Note: the PDK is modified. The flow below ran on ASAP7 with modified .lib files, in which the cells' delays, pin capacitances and power were randomly rescaled. The results are therefore not those of the original ASAP7. The other PDK files (.lef, .gds, wire RC) are unchanged.

==> config.mk <==
export PLATFORM = asap7
export DESIGN_NAME = dice_turn_sequencer
export DESIGN_NICKNAME = d
export VERILOG_FILES = /design/src/rtl/dice_game_pkg.sv /design/src/rtl/step_tick_timer.sv /design/src/rtl/dice_turn_sequencer.sv
export SDC_FILE = /design/constraint.sdc
export NUM_CORES = 1
export LEC_CHECK = 0
export ABC_CLOCK_PERIOD_IN_PS = 620
export BUFFER_PORTS_ARGS = -buffer_cell BUFx2_ASAP7_75t_R
export CAP_MARGIN = 10
export CORE_MARGIN = 2
export CORE_UTILIZATION = 53
export CORNER = WC
export DETAILED_ROUTE_END_ITERATION = 7
export PLACE_DENSITY_LB_ADDON = 0.1
export SYNTH_ARGS = -nofsm -noshare
export SYNTH_HDL_FRONTEND = slang
export SYNTH_SLANG_ARGS = --single-unit
export WC_NLDM_LIB_FILES = /design/modified/asap7sc7p5t_AO_RVT_SS_nldm_211120.lib /design/modified/asap7sc7p5t_INVBUF_RVT_SS_nldm_220122.lib /design/modified/asap7sc7p5t_OA_RVT_SS_nldm_211120.lib /design/modified/asap7sc7p5t_SIMPLE_RVT_SS_nldm_211120.lib /design/modified/asap7sc7p5t_SEQ_RVT_SS_nldm_220123.lib
==> constraint.sdc <==
# times in ps, capacitances in fF
create_clock -name clk -period 620 [get_ports clk]
set_input_delay 31 -clock clk [delete_from_list [all_inputs] [get_ports clk]]
set_output_delay 31 -clock clk [all_outputs]
set_load 0.5 [all_outputs]
==> src/rtl/dice_game_pkg.sv <==
// Shared types for the dice turn sequencer: die colour codes, turn FSM states
// and the colour-to-step mapping.
package dice_game_pkg;

  typedef enum logic [1:0] {
    C_NONE  = 2'b00,
    C_RED   = 2'b01,
    C_GREEN = 2'b10,
    C_BLUE  = 2'b11
  } color_t;

  typedef enum logic [2:0] {
    S_IDLE       = 3'd0,
    S_WAIT_DICE  = 3'd1,
    S_MOVE       = 3'd2,
    S_WAIT_CLEAR = 3'd3,
    S_NEXT       = 3'd4,
    S_WIN        = 3'd5
  } turn_state_t;

  function automatic logic [1:0] color_to_steps(input color_t c);
    case (c)
      C_RED:   return 2'd1;
      C_GREEN: return 2'd2;
      C_BLUE:  return 2'd3;
      default: return 2'd0;
    endcase
  endfunction

endpackage

==> src/rtl/step_tick_timer.sv <==
// Animation pacing counter: tick is high for one cycle every STEP_TICKS enabled cycles.
// Combinational tick off a registered count; clear has priority over en, no backpressure.
module step_tick_timer #(
  parameter int STEP_TICKS = 25000000
) (
  input  logic clk,
  input  logic reset,
  input  logic clear,
  input  logic en,
  output logic tick
);

  localparam int CNT_W = (STEP_TICKS > 1) ? $clog2(STEP_TICKS) : 1;
  localparam logic [CNT_W-1:0] TERM = CNT_W'(STEP_TICKS - 1);

  logic [CNT_W-1:0] cnt;

  always_ff @(posedge clk) begin
    if (reset || clear) begin
      cnt <= '0;
    end else if (en) begin
      cnt <= (cnt == TERM) ? '0 : cnt + 1'b1;
    end
  end

  assign tick = en && (cnt == TERM);

endmodule

==> src/rtl/dice_turn_sequencer.sv <==
// Turn controller: die colour -> step count, paced token advance, turn hand-off and win detection.
// First square moves STEP_TICKS cycles after the roll; pulses arriving in states that do not expect them are dropped.
module dice_turn_sequencer
  import dice_game_pkg::*;
#(
  parameter int NUM_PLAYERS = 2,
  parameter int BOARD_LEN   = 30,
  parameter int STEP_TICKS  = 25000000,
  parameter int POS_W       = 5
) (
  input  logic                         clk,
  input  logic                         reset,
  input  logic                         start_game,
  input  logic [1:0]                   stable_color,
  input  logic                         result_ready,
  input  logic                         turn_end,
  output logic [1:0]                   cur_player,
  output logic [NUM_PLAYERS*POS_W-1:0] pos_flat,
  output logic [1:0]                   steps_left,
  output logic                         move_pulse,
  output logic [2:0]                   fsm_state,
  output logic                         game_over,
  output logic [1:0]                   winner
);

  localparam logic [POS_W-1:0] GOAL = POS_W'(BOARD_LEN - 1);

  turn_state_t      state;
  color_t           color;
  logic [POS_W-1:0] pos [NUM_PLAYERS];
  logic [POS_W-1:0] cur_pos;
  logic [POS_W-1:0] next_pos;
  logic             tick;

  assign color = color_t'(stable_color);

  always_comb begin
    cur_pos = '0;
    for (int p = 0; p < NUM_PLAYERS; p++) begin
      if (cur_player == 2'(p)) cur_pos = pos[p];
    end
    next_pos = cur_pos + 1'b1;
  end

  // Counter is held at zero outside MOVE so every move starts a full period.
  step_tick_timer #(
    .STEP_TICKS(STEP_TICKS)
  ) u_step_tick_timer (
    .clk  (clk),
    .reset(reset),
    .clear(state != S_MOVE),
    .en   (state == S_MOVE),
    .tick (tick)
  );

  always_ff @(posedge clk) begin
    if (reset) begin
      state      <= S_IDLE;
      cur_player <= '0;
      steps_left <= '0;
      move_pulse <= 1'b0;
      game_over  <= 1'b0;
      winner     <= '0;
      for (int p = 0; p < NUM_PLAYERS; p++) pos[p] <= '0;
    end else begin
      move_pulse <= 1'b0;
      case (state)
        S_IDLE, S_WIN: begin
          if (start_game) begin
            for (int p = 0; p < NUM_PLAYERS; p++) pos[p] <= '0;
            cur_player <= '0;
            winner     <= '0;
            game_over  <= 1'b0;
            state      <= S_WAIT_DICE;
          end
        end
        S_WAIT_DICE: begin
          if (result_ready && color != C_NONE) begin
            steps_left <= color_to_steps(color);
            state      <= S_MOVE;
          end
        end
        S_MOVE: begin
          if (tick) begin
            move_pulse <= 1'b1;
            for (int p = 0; p < NUM_PLAYERS; p++) begin
              if (cur_player == 2'(p)) pos[p] <= next_pos;
            end
            // Reaching the goal ends the game; leftover steps are discarded.
            if (next_pos == GOAL) begin
              winner     <= cur_player;
              game_over  <= 1'b1;
              steps_left <= '0;
              state      <= S_WIN;
            end else begin
              steps_left <= steps_left - 2'd1;
              if (steps_left == 2'd1) state <= S_WAIT_CLEAR;
            end
          end
        end
        S_WAIT_CLEAR: begin
          if (turn_end) state <= S_NEXT;
        end
        S_NEXT: begin
          cur_player <= (cur_player == 2'(NUM_PLAYERS - 1)) ? 2'd0 : cur_player + 2'd1;
          state      <= S_WAIT_DICE;
        end
        default: state <= S_IDLE;
      endcase
    end
  end

  always_comb begin
    pos_flat = '0;
    for (int p = 0; p < NUM_PLAYERS; p++) pos_flat[p*POS_W +: POS_W] = pos[p];
  end

  assign fsm_state = state;

endmodule
==> asap7_excerpts/config.mk <==
# Excerpt of asap7/config.mk
# The design's config.mk overrides what is set with ?=.
export DONT_USE_CELLS          = *x1p*_ASAP7* *xp*_ASAP7*
export DONT_USE_CELLS          += SDF* ICG*
export PLACE_DENSITY ?= 0.60
export MIN_ROUTING_LAYER       ?= M2
export MIN_CLK_ROUTING_LAYER   ?= M4
export MAX_ROUTING_LAYER       ?= M7
==> asap7_excerpts/tech.lef <==
# Excerpt of asap7/lef/asap7_tech_1x_201209.lef
LAYER M1
  TYPE ROUTING ;
  DIRECTION VERTICAL ;
  PITCH 0.036 ;
  WIDTH 0.018 ;
END M1
LAYER M2
  TYPE ROUTING ;
  DIRECTION HORIZONTAL ;
  WIDTH 0.018 ;
  PITCH 0.045 0.036 ;
END M2
LAYER M3
  TYPE ROUTING ;
  DIRECTION VERTICAL ;
  PITCH 0.036 ;
  WIDTH 0.018 ;
END M3
LAYER M4
  TYPE ROUTING ;
  DIRECTION HORIZONTAL ;
  PITCH 0.048 ;
  WIDTH 0.024 ;
END M4
LAYER M5
  TYPE ROUTING ;
  DIRECTION VERTICAL ;
  PITCH 0.048 ;
  WIDTH 0.024 ;
END M5
LAYER M6
  TYPE ROUTING ;
  DIRECTION HORIZONTAL ;
  PITCH 0.064 ;
  WIDTH 0.032 ;
END M6
LAYER M7
  TYPE ROUTING ;
  DIRECTION VERTICAL ;
  PITCH 0.064 ;
  WIDTH 0.032 ;
  TYPE ROUTING ;
  DIRECTION VERTICAL ;
END M7
# Excerpt of asap7/lef/asap7sc7p5t_28_R_1x_220121a.lef
SITE asap7sc7p5t
  CLASS CORE ;
  SIZE 0.054 BY 0.270 ;
END asap7sc7p5t
==> asap7_excerpts/setRC.tcl <==
# Excerpt of asap7/setRC.tcl
# Resistance in kohm and capacitance in fF, per um of wire. Final timing uses extracted values instead.
set_layer_rc -layer M2 -resistance 4.62311E-02 -capacitance 1.84542E-01
set_layer_rc -layer M3 -resistance 3.63251E-02 -capacitance 1.53955E-01
set_layer_rc -layer M4 -resistance 2.03083E-02 -capacitance 1.89434E-01
set_layer_rc -layer M5 -resistance 1.93005E-02 -capacitance 1.71593E-01
set_layer_rc -layer M6 -resistance 1.18619E-02 -capacitance 1.76146E-01
set_layer_rc -layer M7 -resistance 1.25311E-02 -capacitance 1.47030E-01
set_wire_rc -signal -resistance 3.23151E-02 -capacitance 1.73323E-01
set_wire_rc -clock -resistance 5.13971E-02 -capacitance 1.44549E-01
==> asap7_excerpts/modified/cells.lib <==
/* Modified .lib (not the original ASAP7 values) */
/* Excerpt of the modified library that the flow read. It holds, for a selection of cell families,
   the type with the most total area after synthesis of the first run. Some cells of the worst setup
   path after layout of the first run are included. Some of that path's arcs have their delay table,
   with only the index points near the path's slews and loads. Of an arc's conditions, only those
   that set its delay on the path are kept. Further tables are examples, with their first few index
   points only. Units and nominal conditions, the same in each file, are given once. Other cells,
   attributes and tables are omitted. */
/* /design/modified/asap7sc7p5t_AO_RVT_SS_nldm_211120.lib (modified) */
library (asap7sc7p5t_AO_RVT_SS_nldm_211120) {
  delay_model : table_lookup;
  capacitive_load_unit (1,ff);
  leakage_power_unit : "1pW";
  time_unit : "1ps";
  voltage_unit : "1V";
  input_threshold_pct_fall : 50;
  input_threshold_pct_rise : 50;
  nom_voltage : 0.63;
  output_threshold_pct_fall : 50;
  output_threshold_pct_rise : 50;
  slew_lower_threshold_pct_fall : 10;
  slew_lower_threshold_pct_rise : 10;
  slew_upper_threshold_pct_fall : 90;
  slew_upper_threshold_pct_rise : 90;
  lu_table_template (delay_template_7x7_x1) {
    variable_1 : input_net_transition;
    variable_2 : total_output_net_capacitance;
  }
  cell (AO21x1_ASAP7_75t_R) {
    area : 0.08748;
    leakage_power () {
      value : 1196.68;
    }
    pin (Y) {
      direction : output;
      function : "(A1 * A2) + (B)";
      max_capacitance : 46.08;
      timing () {
        related_pin : "A1";
        timing_sense : positive_unate;
        timing_type : combinational;
        cell_rise (delay_template_7x7_x1) {
          index_1 ("5, 10, 20");
          index_2 ("0.72, 1.44");
          values ( \
            "22.3227, 27.0728", \
            "23.465, 28.2179", \
            "25.6744, 30.3963" \
          );
        }
      }
    }
    pin (A1) {
      direction : input;
      capacitance : 0.509361;
    }
    pin (A2) {
      direction : input;
      capacitance : 0.522969;
    }
    pin (B) {
      direction : input;
      capacitance : 0.52385;
    }
  }
}
/* /design/modified/asap7sc7p5t_INVBUF_RVT_SS_nldm_220122.lib (modified) */
library (asap7sc7p5t_INVBUF_RVT_SS_nldm_211120) {
  lu_table_template (delay_template_7x7_x1) {
    variable_1 : input_net_transition;
    variable_2 : total_output_net_capacitance;
  }
  cell (BUFx3_ASAP7_75t_R) {
    area : 0.08748;
    leakage_power () {
      value : 1272.98;
    }
    pin (Y) {
      direction : output;
      function : "A";
      max_capacitance : 92.16;
      timing () {
        related_pin : "A";
        timing_sense : positive_unate;
        timing_type : combinational;
        cell_rise (delay_template_7x7_x1) {
          index_1 ("5, 10");
          index_2 ("1.44, 2.88");
          values ( \
            "32.2023, 37.8271", \
            "34.8434, 40.4441" \
          );
        }
      }
    }
    pin (A) {
      direction : input;
      capacitance : 0.740511;
    }
  }
  cell (INVx1_ASAP7_75t_R) {
    area : 0.04374;
    leakage_power () {
      value : 565.726;
    }
    pin (Y) {
      direction : output;
      function : "!A";
      max_capacitance : 46.08;
      timing () {
        related_pin : "A";
        timing_sense : negative_unate;
        timing_type : combinational;
        cell_rise (delay_template_7x7_x1) {
          index_1 ("5, 10, 20");
          index_2 ("0.72, 1.44, 2.88");
          values ( \
            "8.44563, 12.4298, 20.2969", \
            "9.94968, 13.9613, 21.8374", \
            "12.9285, 17.0245, 24.9183" \
          );
        }
      }
    }
    pin (A) {
      direction : input;
      capacitance : 0.781334;
    }
  }
}
/* /design/modified/asap7sc7p5t_OA_RVT_SS_nldm_211120.lib (modified) */
library (asap7sc7p5t_OA_RVT_SS_nldm_211120) {
  lu_table_template (delay_template_7x7_x1) {
    variable_1 : input_net_transition;
    variable_2 : total_output_net_capacitance;
  }
  cell (OA211x2_ASAP7_75t_R) {
    area : 0.11664;
    leakage_power () {
      value : 1436.62;
    }
    pin (Y) {
      direction : output;
      function : "(A1 * B * C) + (A2 * B * C)";
      max_capacitance : 92.16;
      timing () {
        related_pin : "A1";
        timing_sense : positive_unate;
        timing_type : combinational;
        cell_rise (delay_template_7x7_x1) {
          index_1 ("5, 10");
          index_2 ("1.44, 2.88, 5.76");
          values ( \
            "54.1025, 63.4325, 79.0503", \
            "56.0866, 65.3938, 81.0304" \
          );
        }
      }
    }
    pin (A1) {
      direction : input;
      capacitance : 0.520396;
    }
    pin (A2) {
      direction : input;
      capacitance : 0.553613;
    }
    pin (B) {
      direction : input;
      capacitance : 0.419683;
    }
    pin (C) {
      direction : input;
      capacitance : 0.431429;
    }
  }
}
/* /design/modified/asap7sc7p5t_SIMPLE_RVT_SS_nldm_211120.lib (modified) */
library (asap7sc7p5t_SIMPLE_RVT_SS_nldm_211120) {
  lu_table_template (delay_template_7x7_x1) {
    variable_1 : input_net_transition;
    variable_2 : total_output_net_capacitance;
  }
  power_lut_template (power_template_7x7_x1) {
    variable_1 : input_transition_time;
    variable_2 : total_output_net_capacitance;
  }
  cell (AND2x4_ASAP7_75t_R) {
    area : 0.1458;
    pin (Y) {
      direction : output;
      function : "(A * B)";
      max_capacitance : 184.32;
      timing () {
        related_pin : "B";
        timing_sense : positive_unate;
        timing_type : combinational;
        cell_rise (delay_template_7x7_x1) {
          index_1 ("20, 40, 80");
          index_2 ("2.88, 5.76");
          values ( \
            "37.7322, 44.4006", \
            "45.0635, 51.7189", \
            "55.5348, 62.3857" \
          );
        }
      }
    }
    pin (A) {
      direction : input;
      capacitance : 1.10526;
    }
    pin (B) {
      direction : input;
      capacitance : 1.06125;
    }
  }
  cell (AND3x1_ASAP7_75t_R) {
    area : 0.08748;
    leakage_power () {
      value : 1206.24;
    }
    pin (Y) {
      direction : output;
      function : "(A * B * C)";
      max_capacitance : 46.08;
      internal_power () {
        related_pin : "C";
        rise_power (power_template_7x7_x1) {
          index_1 ("5, 10, 20");
          index_2 ("0.72, 1.44, 2.88");
          values ( \
            "0.0961175, 0.0996893, 0.103362", \
            "0.0938236, 0.0973161, 0.100985", \
            "0.0906284, 0.0938997, 0.0974898" \
          );
        }
      }
    }
    pin (A) {
      direction : input;
      capacitance : 0.636455;
    }
    pin (B) {
      direction : input;
      capacitance : 0.592914;
    }
    pin (C) {
      direction : input;
      capacitance : 0.591998;
    }
  }
  cell (MAJx2_ASAP7_75t_R) {
    area : 0.13122;
    leakage_power () {
      value : 1695.11;
    }
    pin (Y) {
      direction : output;
      function : "(A * B) + (A * C) + (B * C)";
      max_capacitance : 92.16;
      timing () {
        related_pin : "A";
        timing_sense : positive_unate;
        timing_type : combinational;
        cell_rise (delay_template_7x7_x1) {
          index_1 ("5, 10, 20");
          index_2 ("1.44, 2.88, 5.76");
          values ( \
            "29.1732, 34.5915, 43.9745", \
            "30.5766, 35.9798, 45.3742", \
            "33.5179, 38.9093, 48.2858" \
          );
        }
      }
    }
    pin (A) {
      direction : input;
      capacitance : 0.505851;
    }
    pin (B) {
      direction : input;
      capacitance : 0.952069;
    }
    pin (C) {
      direction : input;
      capacitance : 0.803185;
    }
  }
  cell (NAND2x1_ASAP7_75t_R) {
    area : 0.08748;
    leakage_power () {
      value : 458.955;
    }
    pin (Y) {
      direction : output;
      function : "(!A) + (!B)";
      max_capacitance : 46.08;
      timing () {
        related_pin : "A";
        timing_sense : negative_unate;
        timing_type : combinational;
        cell_rise (delay_template_7x7_x1) {
          index_1 ("5, 10, 20");
          index_2 ("0.72, 1.44");
          values ( \
            "24.003, 31.614", \
            "26.6395, 34.3159", \
            "32.3123, 39.9421" \
          );
        }
      }
      internal_power () {
        related_pin : "B";
        rise_power (power_template_7x7_x1) {
          index_1 ("5, 10, 20");
          index_2 ("0.72, 1.44, 2.88");
          values ( \
            "0.185801, 0.191612, 0.19584", \
            "0.17817, 0.185447, 0.190487", \
            "0.172244, 0.17617, 0.183517" \
          );
        }
      }
    }
    pin (A) {
      direction : input;
      capacitance : 0.934148;
    }
    pin (B) {
      direction : input;
      capacitance : 0.933688;
    }
  }
  cell (NOR3x1_ASAP7_75t_R) {
    area : 0.16038;
    leakage_power () {
      value : 1299.92;
    }
    pin (Y) {
      direction : output;
      function : "(!A * !B * !C)";
      max_capacitance : 46.08;
      timing () {
        related_pin : "A";
        timing_sense : negative_unate;
        timing_type : combinational;
        cell_rise (delay_template_7x7_x1) {
          index_1 ("5, 10, 20");
          index_2 ("0.72, 1.44, 2.88");
          values ( \
            "15.9807, 21.5183, 32.2864", \
            "17.2063, 22.8039, 33.6303", \
            "20.197, 25.6394, 36.5856" \
          );
        }
      }
    }
    pin (A) {
      direction : input;
      capacitance : 1.49635;
    }
    pin (B) {
      direction : input;
      capacitance : 1.45049;
    }
    pin (C) {
      direction : input;
      capacitance : 1.39589;
    }
  }
  cell (OR3x1_ASAP7_75t_R) {
    area : 0.08748;
    leakage_power () {
      value : 480.696;
    }
    pin (Y) {
      direction : output;
      function : "(A) + (B) + (C)";
      max_capacitance : 46.08;
    }
    pin (A) {
      direction : input;
      capacitance : 0.708441;
    }
    pin (B) {
      direction : input;
      capacitance : 0.659065;
    }
    pin (C) {
      direction : input;
      capacitance : 0.659737;
    }
  }
  cell (OR3x2_ASAP7_75t_R) {
    area : 0.10206;
    pin (Y) {
      direction : output;
      function : "(A) + (B) + (C)";
      max_capacitance : 92.16;
      timing () {
        related_pin : "C";
        timing_sense : positive_unate;
        timing_type : combinational;
        cell_fall (delay_template_7x7_x1) {
          index_1 ("40, 80");
          index_2 ("5.76, 11.52");
          values ( \
            "72.9557, 88.6897", \
            "79.3225, 95.0904" \
          );
        }
      }
    }
    pin (A) {
      direction : input;
      capacitance : 0.709165;
    }
    pin (B) {
      direction : input;
      capacitance : 0.6563;
    }
    pin (C) {
      direction : input;
      capacitance : 0.694402;
    }
  }
  cell (OR4x1_ASAP7_75t_R) {
    area : 0.10206;
    pin (Y) {
      direction : output;
      function : "(A) + (B) + (C) + (D)";
      max_capacitance : 46.08;
      timing () {
        related_pin : "B";
        timing_sense : positive_unate;
        timing_type : combinational;
        cell_fall (delay_template_7x7_x1) {
          index_1 ("40, 80");
          index_2 ("0.72, 1.44");
          values ( \
            "56.6315, 62.5649", \
            "63.9718, 70.0453" \
          );
        }
      }
    }
    pin (A) {
      direction : input;
      capacitance : 0.714645;
    }
    pin (B) {
      direction : input;
      capacitance : 0.657745;
    }
    pin (C) {
      direction : input;
      capacitance : 0.65255;
    }
    pin (D) {
      direction : input;
      capacitance : 0.67718;
    }
  }
  cell (OR5x1_ASAP7_75t_R) {
    area : 0.11664;
    pin (Y) {
      direction : output;
      function : "(A) + (B) + (C) + (D) + (E)";
      max_capacitance : 46.08;
      timing () {
        related_pin : "E";
        timing_sense : positive_unate;
        timing_type : combinational;
        cell_fall (delay_template_7x7_x1) {
          index_1 ("40, 80");
          index_2 ("0.72, 1.44, 2.88, 5.76, 11.52");
          values ( \
            "72.1889, 78.8418, 89.3753, 106.341, 135.421", \
            "77.0543, 83.6821, 94.172, 111.17, 140.286" \
          );
        }
      }
    }
    pin (A) {
      direction : input;
      capacitance : 0.623145;
    }
    pin (B) {
      direction : input;
      capacitance : 0.560813;
    }
    pin (C) {
      direction : input;
      capacitance : 0.55882;
    }
    pin (D) {
      direction : input;
      capacitance : 0.560471;
    }
    pin (E) {
      direction : input;
      capacitance : 0.608454;
    }
  }
  cell (XOR2x2_ASAP7_75t_R) {
    area : 0.16038;
    leakage_power () {
      value : 1777.43;
    }
    pin (Y) {
      direction : output;
      function : "(A * !B) + (!A * B)";
      max_capacitance : 92.16;
      timing () {
        related_pin : "A";
        timing_sense : negative_unate;
        timing_type : combinational;
        when : "B";
        cell_rise (delay_template_7x7_x1) {
          index_1 ("20, 40");
          index_2 ("1.44, 2.88");
          values ( \
            "84.5446, 94.1953", \
            "94.4255, 104.064" \
          );
        }
      }
    }
    pin (A) {
      direction : input;
      capacitance : 0.999761;
    }
    pin (B) {
      direction : input;
      capacitance : 1.06336;
    }
  }
}
/* /design/modified/asap7sc7p5t_SEQ_RVT_SS_nldm_220123.lib (modified) */
library (asap7sc7p5t_SEQ_RVT_SS_nldm_220123) {
  lu_table_template (delay_template_7x7) {
    variable_1 : input_net_transition;
    variable_2 : total_output_net_capacitance;
  }
  power_lut_template (passive_power_template_7x1) {
    variable_1 : input_transition_time;
  }
  cell (DFFHQNx1_ASAP7_75t_R) {
    area : 0.2916;
    leakage_power () {
      value : 1290.78;
    }
    pin (QN) {
      direction : output;
      function : "IQN";
      max_capacitance : 46.08;
      timing () {
        related_pin : "CLK";
        timing_sense : non_unate;
        timing_type : rising_edge;
        cell_fall (delay_template_7x7) {
          index_1 ("80, 160, 320");
          index_2 ("1.44, 2.88");
          values ( \
            "136.186, 153.974", \
            "156.427, 174.264", \
            "184.941, 202.666" \
          );
        }
      }
    }
    pin (CLK) {
      direction : input;
      capacitance : 0.56723;
      internal_power () {
        when : "(!D * !QN)";
        fall_power (passive_power_template_7x1) {
          index_1 ("5, 10, 20");
          values ( \
            "0.546075, 0.543531, 0.538573" \
          );
        }
      }
    }
    pin (D) {
      direction : input;
      capacitance : 0.666402;
    }
    ff (IQN,IQNN) {
      clocked_on : "CLK";
      next_state : "!D";
    }
  }
}
# results with the modified .lib
# ---- The excerpt's cells in the synthesized netlist of the first run
# lib_cell n total_area_um2
set synth_cell_usage {}
lappend synth_cell_usage {DFFHQNx1 46 13.414}
lappend synth_cell_usage {AND3x1 32 2.799}
lappend synth_cell_usage {NAND2x1 21 1.837}
lappend synth_cell_usage {XOR2x2 9 1.443}
lappend synth_cell_usage {AO21x1 16 1.400}
lappend synth_cell_usage {INVx1 28 1.225}
lappend synth_cell_usage {OR3x1 14 1.225}
lappend synth_cell_usage {OA211x2 9 1.050}
lappend synth_cell_usage {OR4x1 8 0.816}
lappend synth_cell_usage {NOR3x1 4 0.642}
lappend synth_cell_usage {OR5x1 5 0.583}
lappend synth_cell_usage {BUFx3 4 0.350}
lappend synth_cell_usage {AND2x4 2 0.292}
lappend synth_cell_usage {MAJx2 1 0.131}
lappend synth_cell_usage {OR3x2 1 0.102}
lappend synth_cell_usage {{types not in the excerpt (23)} 85 9.973}
lappend synth_cell_usage {total 285 37.281}

# ---- Slew, load and delay along the final worst setup path of the first run
# With extracted wires. A load is pins plus wire; the timer also models wire resistance, so a delay can differ from the table's value at that load.
dict set report layout_path_start {
  path_kind {register -> register}
  launch_clock_arrival_ps 143.9
}
# lib_cell pins edges input_wire_delay_ps in_slew_ps fanout load_fF cell_delay_ps
set layout_arcs {}
lappend layout_arcs {DFFHQNx1 CLK->QN rise->fall 0.0 118.4 2 1.45 146.0}
lappend layout_arcs {OR5x1 E->Y fall->fall 0.1 54.6 6 4.56 100.7}
lappend layout_arcs {OR5x1 E->Y fall->fall 0.6 64.8 2 2.05 86.2}
lappend layout_arcs {OR3x2 C->Y fall->fall 0.3 40.0 7 5.77 72.7}
lappend layout_arcs {OR4x1 B->Y fall->fall 0.5 43.3 1 1.06 60.0}
lappend layout_arcs {XOR2x2 A->Y fall->rise 0.1 25.8 1 1.17 85.6}
lappend layout_arcs {AND2x4 B->Y rise->rise 0.1 30.8 1 0.73 36.7}
dict set report layout_capture {
  t_arrival_ps 733.6
  required_time_ps 740.2
  slack_ps 6.5
}

# results with the modified .lib
==> results by group, run 1 <==
Outcome
  • Status: completed

Critical path
  • Most common cell type on the critical path: OR5x1_ASAP7_75t_R
  • Crit Path Max Fanout: 7
  • Crit Path Category: register to register
  • Endpoint required time on the critical path: 740 ps
  • Type of element launching the critical path: register
  • Arrival time reported for the critical path endpoint: 734 ps
  • Delay contributed by the slowest stage of the critical path: 146 ps
  • Element type at the critical path end: register
  • Critical-path top delay cell: DFFHQNx1_ASAP7_75t_R
  • Crit-path cells: OR5x1 > OR5x1 > OR3x2 > OR4x1 > XOR2x2 > AND2x4

Placement
  • Placed wire-length estimate: 560 µm
  • Weighted congestion at the end of routability-driven global placement: 0.592
  • Number of cells after detailed placement: 393
  • Placed inst area: 42.4 µm²
  • Worst Setup Slack post-DPL: 6.92 ps
  • Number of port buffers: 27

Pwr
  • Net switching power: 0.0905 mW
  • Internal power: 0.189 mW
  • Static leakage: 331 nW
  • Switching Share: 32.3%
  • Proportion of power drawn by combinational gates: 41.3%
  • Power per standard cell area: 6270 nW/µm²
  • Power share of the sequential group: 37.9%
  • Clock power share: 20.8%
  • Worst supply voltage drop on vdd: 1790 µV
  • Total power consumption of the routed design: 0.280 mW

Layout
  • Final instance count without filler cells: 417
  • Syn-to-layout area delta: 19.9%
  • Post-route design area: 44.7 µm²
  • Number of fill cells in the layout: 390
  • Antenna diode instance count: 0
  • Final net count: 363
  • Share of post-route cells with drive strength above 1: 41.5%

Global route
  • Wire length of the first global-routing pass: 1180 µm
  • Total GRT Usage: 5.75%
  • Pin count of the biggest net entering global routing: 15
  • Overflow left after global routing: 0
  • Via count of the first global-routing pass: 2559

Floorplanning
  • Height of the die: 12.4 µm
  • Number of placed I/O pins: 28
  • Floorplan die area: 153 µm²
  • Die W: 12.4 µm
  • CORE AREA: 67.4 µm²
  • Effective utilization at floorplan: 55.3%
  • Cell row count: 30

Detailed routing
  • 1st-pass router iterations: 4
  • Ratio of routed vias to standard cells: 6.53
  • DRC violation count after routing: 0
  • Via count: 2724
  • WL M2: 307 µm
  • M3 routed wirelength: 364 µm
  • Antenna viol nets, final: 0
  • Initial DRC count: 55
  • Detailed-route wire length: 740 µm
  • Routed wirelength normalized by instance count: 1.77 µm
  • M4 wire length: 46 µm

Synthesis
  • Mapped Area: 37.3 µm²
  • Post-synthesis sequential area ratio: 36.0%
  • Netlist cell types: 38
  • Post-Syn Area per Cell: 0.131 µm²
  • Main flop type after synthesis: DFFHQNx1_ASAP7_75t_R
  • Gate Count Post-Synth: 285
  • Synthesized net count: 292
  • Most frequent cell after synthesis: DFFHQNx1_ASAP7_75t_R
  • Number of synthesis warnings: 1
  • Fraction of synthesized cell area taken by the top area cell type: 36.0%
  • Number of flip-flops and latches in the synthesized netlist: 46
  • Commonest cells in the netlist: DFFHQNx1_ASAP7_75t_R, AND3x1_ASAP7_75t_R, INVx1_ASAP7_75t_R
  • Synth area leaders: DFFHQNx1_ASAP7_75t_R, AND3x1_ASAP7_75t_R, NAND2x1_ASAP7_75t_R
  • Cell type with the largest total area after synthesis: DFFHQNx1_ASAP7_75t_R
  • FFs w/ async S/R, synth: 0%

Timing
  • Worst slew margin relative to its limit: 46.8%
  • Final min period: 613 ps
  • Setup repair after global routing missed its margin: yes
  • Layout Skew: 17.8 ps
  • Worst Max-Slew Pin Slew: 170 ps
  • Final setup vio count: 0
  • Final Cycle Share: 98.9%
  • Number of pins exceeding their max-slew limit in the final report: 0
  • Least setup slack across all paths after layout: 6.54 ps
  • Total count of hold-check failures in the final report: 0
  • Highest Clock Rate: 1630 MHz

Clocking
  • Master cell of the clock root buffer: BUFx2_ASAP7_75t_R
  • Clock transition at path regs: 118 ps
  • CTS tree: built
  • Number of H-tree branching levels: 2
  • Worst-skew pair later-pin latency: 144 ps
  • Clock sink count: 46
  • Number of CTS-inserted buffers: 5
  • Longest Clk Path Bufs: 2

Hold path
  • Worst min path class: input port to register

Flow run
  • Max-cap check violation count: 0
## cells by family (layout without fill, tap and decap cells)
logic type               count (synthesis)  after routing  synth area share, %
AO/OA/AOI/OAI                           51             51                 16.5
flip-flops                              46             46                 36.0
buffers and inverters                   40            112                 6.02
AND/OR/NAND/NOR                        130            130                 33.7
adder cells (fa/ha/maj)                  1              1                0.352
XOR/XNOR                                17             17                 7.39
## critical path: cells and delay by family (launching register included)
kind,cells,cell delay (ps)
xor gates and xnor gates,1,86
DFF,1,146
and+or+nand+nor,5,356
## per-layer routing
| layer | global-route usage (%) | share of wire (%) | vias up |
|---|---|---|---|
| M1 | - | - | 1131 |
| M2 | 12.8 | 41 | 1470 |
| M3 | 12.1 | 49 | 103 |
| M4 | 1.54 | 6.2 | 20 |
| M5 | 1.37 | 2.7 | 0 |
| M6 | 0 | 0 | 0 |
| M7 | 0 | 0 | - |
## state kept, by name, summed over array words and instances, names as in the netlist
register	count
winner	2
steps_left	2
pos	10
u_step_tick_timer.cnt	25
cur_player	2
game_over	1
fsm_state	3
move_pulse	1
## cell type report
cell class	instances	area [µm²]	share of cell area, %
Clock buffer	7	0.919	2.06
Clock inverter	1	0.0583	0.131
Inverter	30	1.34	3.00
Multi-Input combinational cell	199	21.6	48.4
Sequential cell	46	13.4	30.1
Tap cell	60	1.75	3.92
Timing Repair Buffer	74	5.54	12.4
## power by group through the flow
stage	Sequential (mW)	Clock, mW	Combinational (mW)
floorplan	0.103	0	0.0930
global placement	0.109	0	0.110
detailed placement	0.109	0	0.110
CTS	0.106	0.0584	0.114
global route	0.107	0.0609	0.120
finish	0.106	0.0582	0.116
## through the flow
step | setup TNS (ps) | hold WS [ps] | util, %
after floorplan | 0 | 57.9 | -
after global placement | 0 | 98.7 | 62.9
after detailed placement | 0 | 98.0 | 62.9
after CTS | 0 | 3.82 | 65.9
after global routing | -13.3 | 3.42 | 66.3
final | 0 | 8.47 | 66.3
## placed cells by master, fill, tap and decap left out, drive strengths merged, types with 2 or more instances in the layout
| master | synthesis | routed |
|---|---|---|
| OA211 | 9 | 9 |
| AOI21 | 3 | 3 |
| OR3 | 15 | 15 |
| INV | 30 | 31 |
| AOI221 | 2 | 2 |
| AND4 | 5 | 5 |
| AO21 | 16 | 16 |
| NOR2 | 6 | 6 |
| BUF | 10 | 81 |
| AND2 | 20 | 20 |
| XNOR2 | 8 | 8 |
| OA21 | 3 | 3 |
| AND3 | 33 | 33 |
| OR4 | 9 | 9 |
| NAND2 | 23 | 23 |
| NAND3 | 2 | 2 |
| AOI211 | 7 | 7 |
| NOR3 | 4 | 4 |
| OAI21 | 8 | 8 |
| DFFHQN | 46 | 46 |
| XOR2 | 9 | 9 |
| OR2 | 7 | 7 |
| OR5 | 5 | 5 |
## final timing paths
check                                                           start                                endpoint  depth (start not counted)  slack (ps)
worst max-delay path            u_step_tick_timer.cnt[2]$_SDFFE_PP0P_  u_step_tick_timer.cnt[23]$_SDFFE_PP0P_                          6           7
worst min-delay path                                       start_game              cur_player[0]$_SDFFE_PP0P_                          5           8
worst max register to register  u_step_tick_timer.cnt[2]$_SDFFE_PP0P_  u_step_tick_timer.cnt[23]$_SDFFE_PP0P_                          6           7
worst min register to register                 winner[1]$_SDFFE_PP0P_                  winner[1]$_SDFFE_PP0P_                          1         113
## repair_timing
action | in CTS | in global routing
endpoints found under the hold margin | 12 | 0
setup buffers | 4 | 2
hold buffers | 10 | 0
pin swaps | 0 | 8
resized for setup | 2 | 3
setup endpoints to repair | 10 | 11
Note: power is estimated with default switching activity, not from simulation.
==> run 2: changes to the inputs <==
--- a/config.mk
+++ b/config.mk
@@ -5,11 +5,12 @@
 export SDC_FILE = /design/constraint.sdc
 export NUM_CORES = 1
 export LEC_CHECK = 0
-export ABC_CLOCK_PERIOD_IN_PS = 620
+export ABC_CLOCK_PERIOD_IN_PS = 570
 export BUFFER_PORTS_ARGS = -buffer_cell BUFx2_ASAP7_75t_R
 export CAP_MARGIN = 10
+export CORE_ASPECT_RATIO = 0.8
 export CORE_MARGIN = 2
-export CORE_UTILIZATION = 53
+export CORE_UTILIZATION = 59
 export CORNER = WC
 export DETAILED_ROUTE_END_ITERATION = 7
 export PLACE_DENSITY_LB_ADDON = 0.1
==> constraint.sdc (replaced) <==
# times in ps, capacitances in fF
create_clock -name clk -period 570 [get_ports clk]
set_input_delay 28.5 -clock clk [delete_from_list [all_inputs] [get_ports clk]]
set_output_delay 28.5 -clock clk [all_outputs]
set_load 0.5 [all_outputs]
# results with the modified .lib
==> results by group, run 2 (same netlist as run 1, synthesis figures left out) <==
Timing
  • Least setup slack across all paths after layout: -33.8 ps
  • Total count of hold-check failures in the final report: 0
  • Final setup vio count: 25
  • Final Cycle Share: 106%
  • Number of pins exceeding their max-slew limit in the final report: 0
  • Final min period: 604 ps
  • Worst slew margin relative to its limit: 49.3%
  • Final hold slack: 9.17 ps
  • Layout Skew: 16.0 ps
  • Highest Clock Rate: 1660 MHz
  • Setup repair after global routing missed its margin: yes
  • Worst Max-Slew Pin Slew: 162 ps

Critical path
  • Crit Path Max Fanout: 7
  • Arrival time reported for the critical path endpoint: 723 ps
  • Startpoint of the worst register-to-register path: u_step_tick_timer.cnt[3]$_SDFFE_PP0P_
  • Type of element launching the critical path: register
  • Critical R2R Capture: u_step_tick_timer.cnt[23]$_SDFFE_PP0P_
  • Crit Path Category: register to register
  • Logic depth of the worst register-to-register path: 6
  • Element type at the critical path end: register
  • Minimum setup slack among reg-to-reg paths: -34 ps
  • Endpoint required time on the critical path: 689 ps

Placement
  • Number of port buffers: 27
  • Number of cells after detailed placement: 397
  • Placed wire-length estimate: 557 µm
  • Weighted congestion at the end of routability-driven global placement: 0.567

Detailed routing
  • Antenna viol nets, final: 0
  • Routed wirelength normalized by instance count: 1.75 µm
  • M4 wire length: 74 µm
  • Initial DRC count: 109
  • 1st-pass router iterations: 3
  • Detailed-route wire length: 742 µm
  • Via count: 2889
  • WL M2: 305 µm
  • Ratio of routed vias to standard cells: 6.81
  • DRC violation count after routing: 0
  • M3 routed wirelength: 350 µm
  • Top routing layer used: M5

Outcome
  • Status: finished, violations left
  • Violated checks: setup timing

Flow run
  • Max-cap check violation count: 0

Clocking
  • Clock transition at path regs: 113 ps
  • CTS tree: built
  • Longest Clk Path Bufs: 2
  • Clock sink count: 46
  • Number of CTS-inserted buffers: 5
  • Worst-skew pair later-pin latency: 144 ps
  • Number of H-tree branching levels: 2
  • Master cell of the clock root buffer: BUFx2_ASAP7_75t_R

Layout
  • Final net count: 380
  • Largest register FFs: 25
  • Number of fill cells in the layout: 287
  • Most frequent standard cell in the layout excluding fill and tap cells: BUFx2_ASAP7_75t_R
  • Antenna diode instance count: 0
  • Final instance count without filler cells: 424
  • Commonest non-fill, non-tap cells in the layout: BUFx2_ASAP7_75t_R, DFFHQNx1_ASAP7_75t_R, AND3x1_ASAP7_75t_R
  • Syn-to-layout area delta: 23.9%
  • Register with the most flip-flops: u_step_tick_timer.cnt
  • Share of post-route cells with drive strength above 1: 45.5%

Floorplanning
  • Cell row count: 25
  • Height of the die: 11.1 µm
  • Floorplan die area: 143 µm²
  • Effective utilization at floorplan: 62.7%
  • CORE AREA: 59.4 µm²
  • Die W: 12.9 µm
  • Number of placed I/O pins: 28

Pwr
  • Static leakage: 356 nW
  • Total power consumption of the routed design: 0.308 mW
  • Worst supply voltage drop on vdd: 2300 µV
  • Power per standard cell area: 6660 nW/µm²

Global route
  • Total GRT Usage: 6.33%
  • Via count of the first global-routing pass: 2604
  • Wire length of the first global-routing pass: 1190 µm
  • Pin count of the biggest net entering global routing: 14
  • Overflow left after global routing: 0

Hold path
  • End of the worst hold path: cur_player[1]$_SDFFE_PP0P_
  • Hold Crit Depth: 4
  • Worst min-delay path startpoint: start_game
  • Worst min path class: input port to register
-- run 2: repair_timing --
item                                   CTS  global route
hold buffers                            10             0
pin swaps                               13            15
endpoints found under the hold margin   14             0
gates resized for setup                  9            11
setup buffers                            4             5
setup endpoints to repair               28            30
-- run 2: worst max path at each step --
stage | cells past startpoint | end | slack [ps] | startpoint
2_1_floorplan | 6 | u_step_tick_timer.cnt[23]$_SDFFE_PP0P_ | -44 | u_step_tick_timer.cnt[0]$_SDFFE_PP0P_
3_3_place_gp | 6 | u_step_tick_timer.cnt[23]$_SDFFE_PP0P_ | -18 | u_step_tick_timer.cnt[3]$_SDFFE_PP0P_
3_5_place_dp | 6 | u_step_tick_timer.cnt[23]$_SDFFE_PP0P_ | -21 | u_step_tick_timer.cnt[3]$_SDFFE_PP0P_
4_1_cts | 4 | cur_player[0] | -28 | cur_player[0]$_SDFFE_PP0P_
5_1_grt | 7 | fsm_state[2]$_SDFFE_PP0P_ | -42 | cur_player[0]$_SDFFE_PP0P_
6_report | 6 | u_step_tick_timer.cnt[23]$_SDFFE_PP0P_ | -34 | u_step_tick_timer.cnt[3]$_SDFFE_PP0P_
-- run 2: where the power goes --
group          internal (mW)  leakage, nW  switching (mW)
clock network         0.0204         4.67          0.0284
registers              0.105         48.4          0.0103
logic                 0.0815          303          0.0620
total                  0.207          356           0.101
-- run 2: layout make-up --
type	instances	area [µm²]	share of cell area, %
multi-input cells	199	21.9	47.5
flip-flops and latches	46	13.5	29.1
repair buffers	91	7.26	15.7
well taps	50	1.46	3.16
inverters	30	1.37	2.97
clock buffers	8	0.714	1.55
-- run 2: critical path: stages (launching register included) --
cell and delay (ps):
DFFHQNx1_ASAP7_75t_R 143, OR5x1_ASAP7_75t_R 101, OR5x1_ASAP7_75t_R 84, OR3x2_ASAP7_75t_R 71
OR4x1_ASAP7_75t_R 60, XOR2x2_ASAP7_75t_R 85, AND2x4_ASAP7_75t_R 36
-- run 2: layer usage --
| layer | track usage (%) | vias up |
|---|---|---|
| M6 | 0 | 0 |
| M5 | 1.12 | 0 |
| M2 | 14.8 | 1532 |
| M3 | 12.4 | 171 |
| M7 | 0 | - |
| M4 | 2.23 | 22 |
| M1 | - | 1164 |
-- run 2: per-stage QoR --
stage	instance area, µm²	setup TNS (ps)	setup slack (ps)	utilization, %
global placement	43.4	-79.6	-18.0	73.1
finish	46.2	-457	-33.8	77.8
detailed placement	43.4	-104	-21.1	73.1
global route	46.2	-745	-42.4	77.8
floorplan	37.4	-185	-44.4	-
CTS	45.5	-394	-27.7	76.6
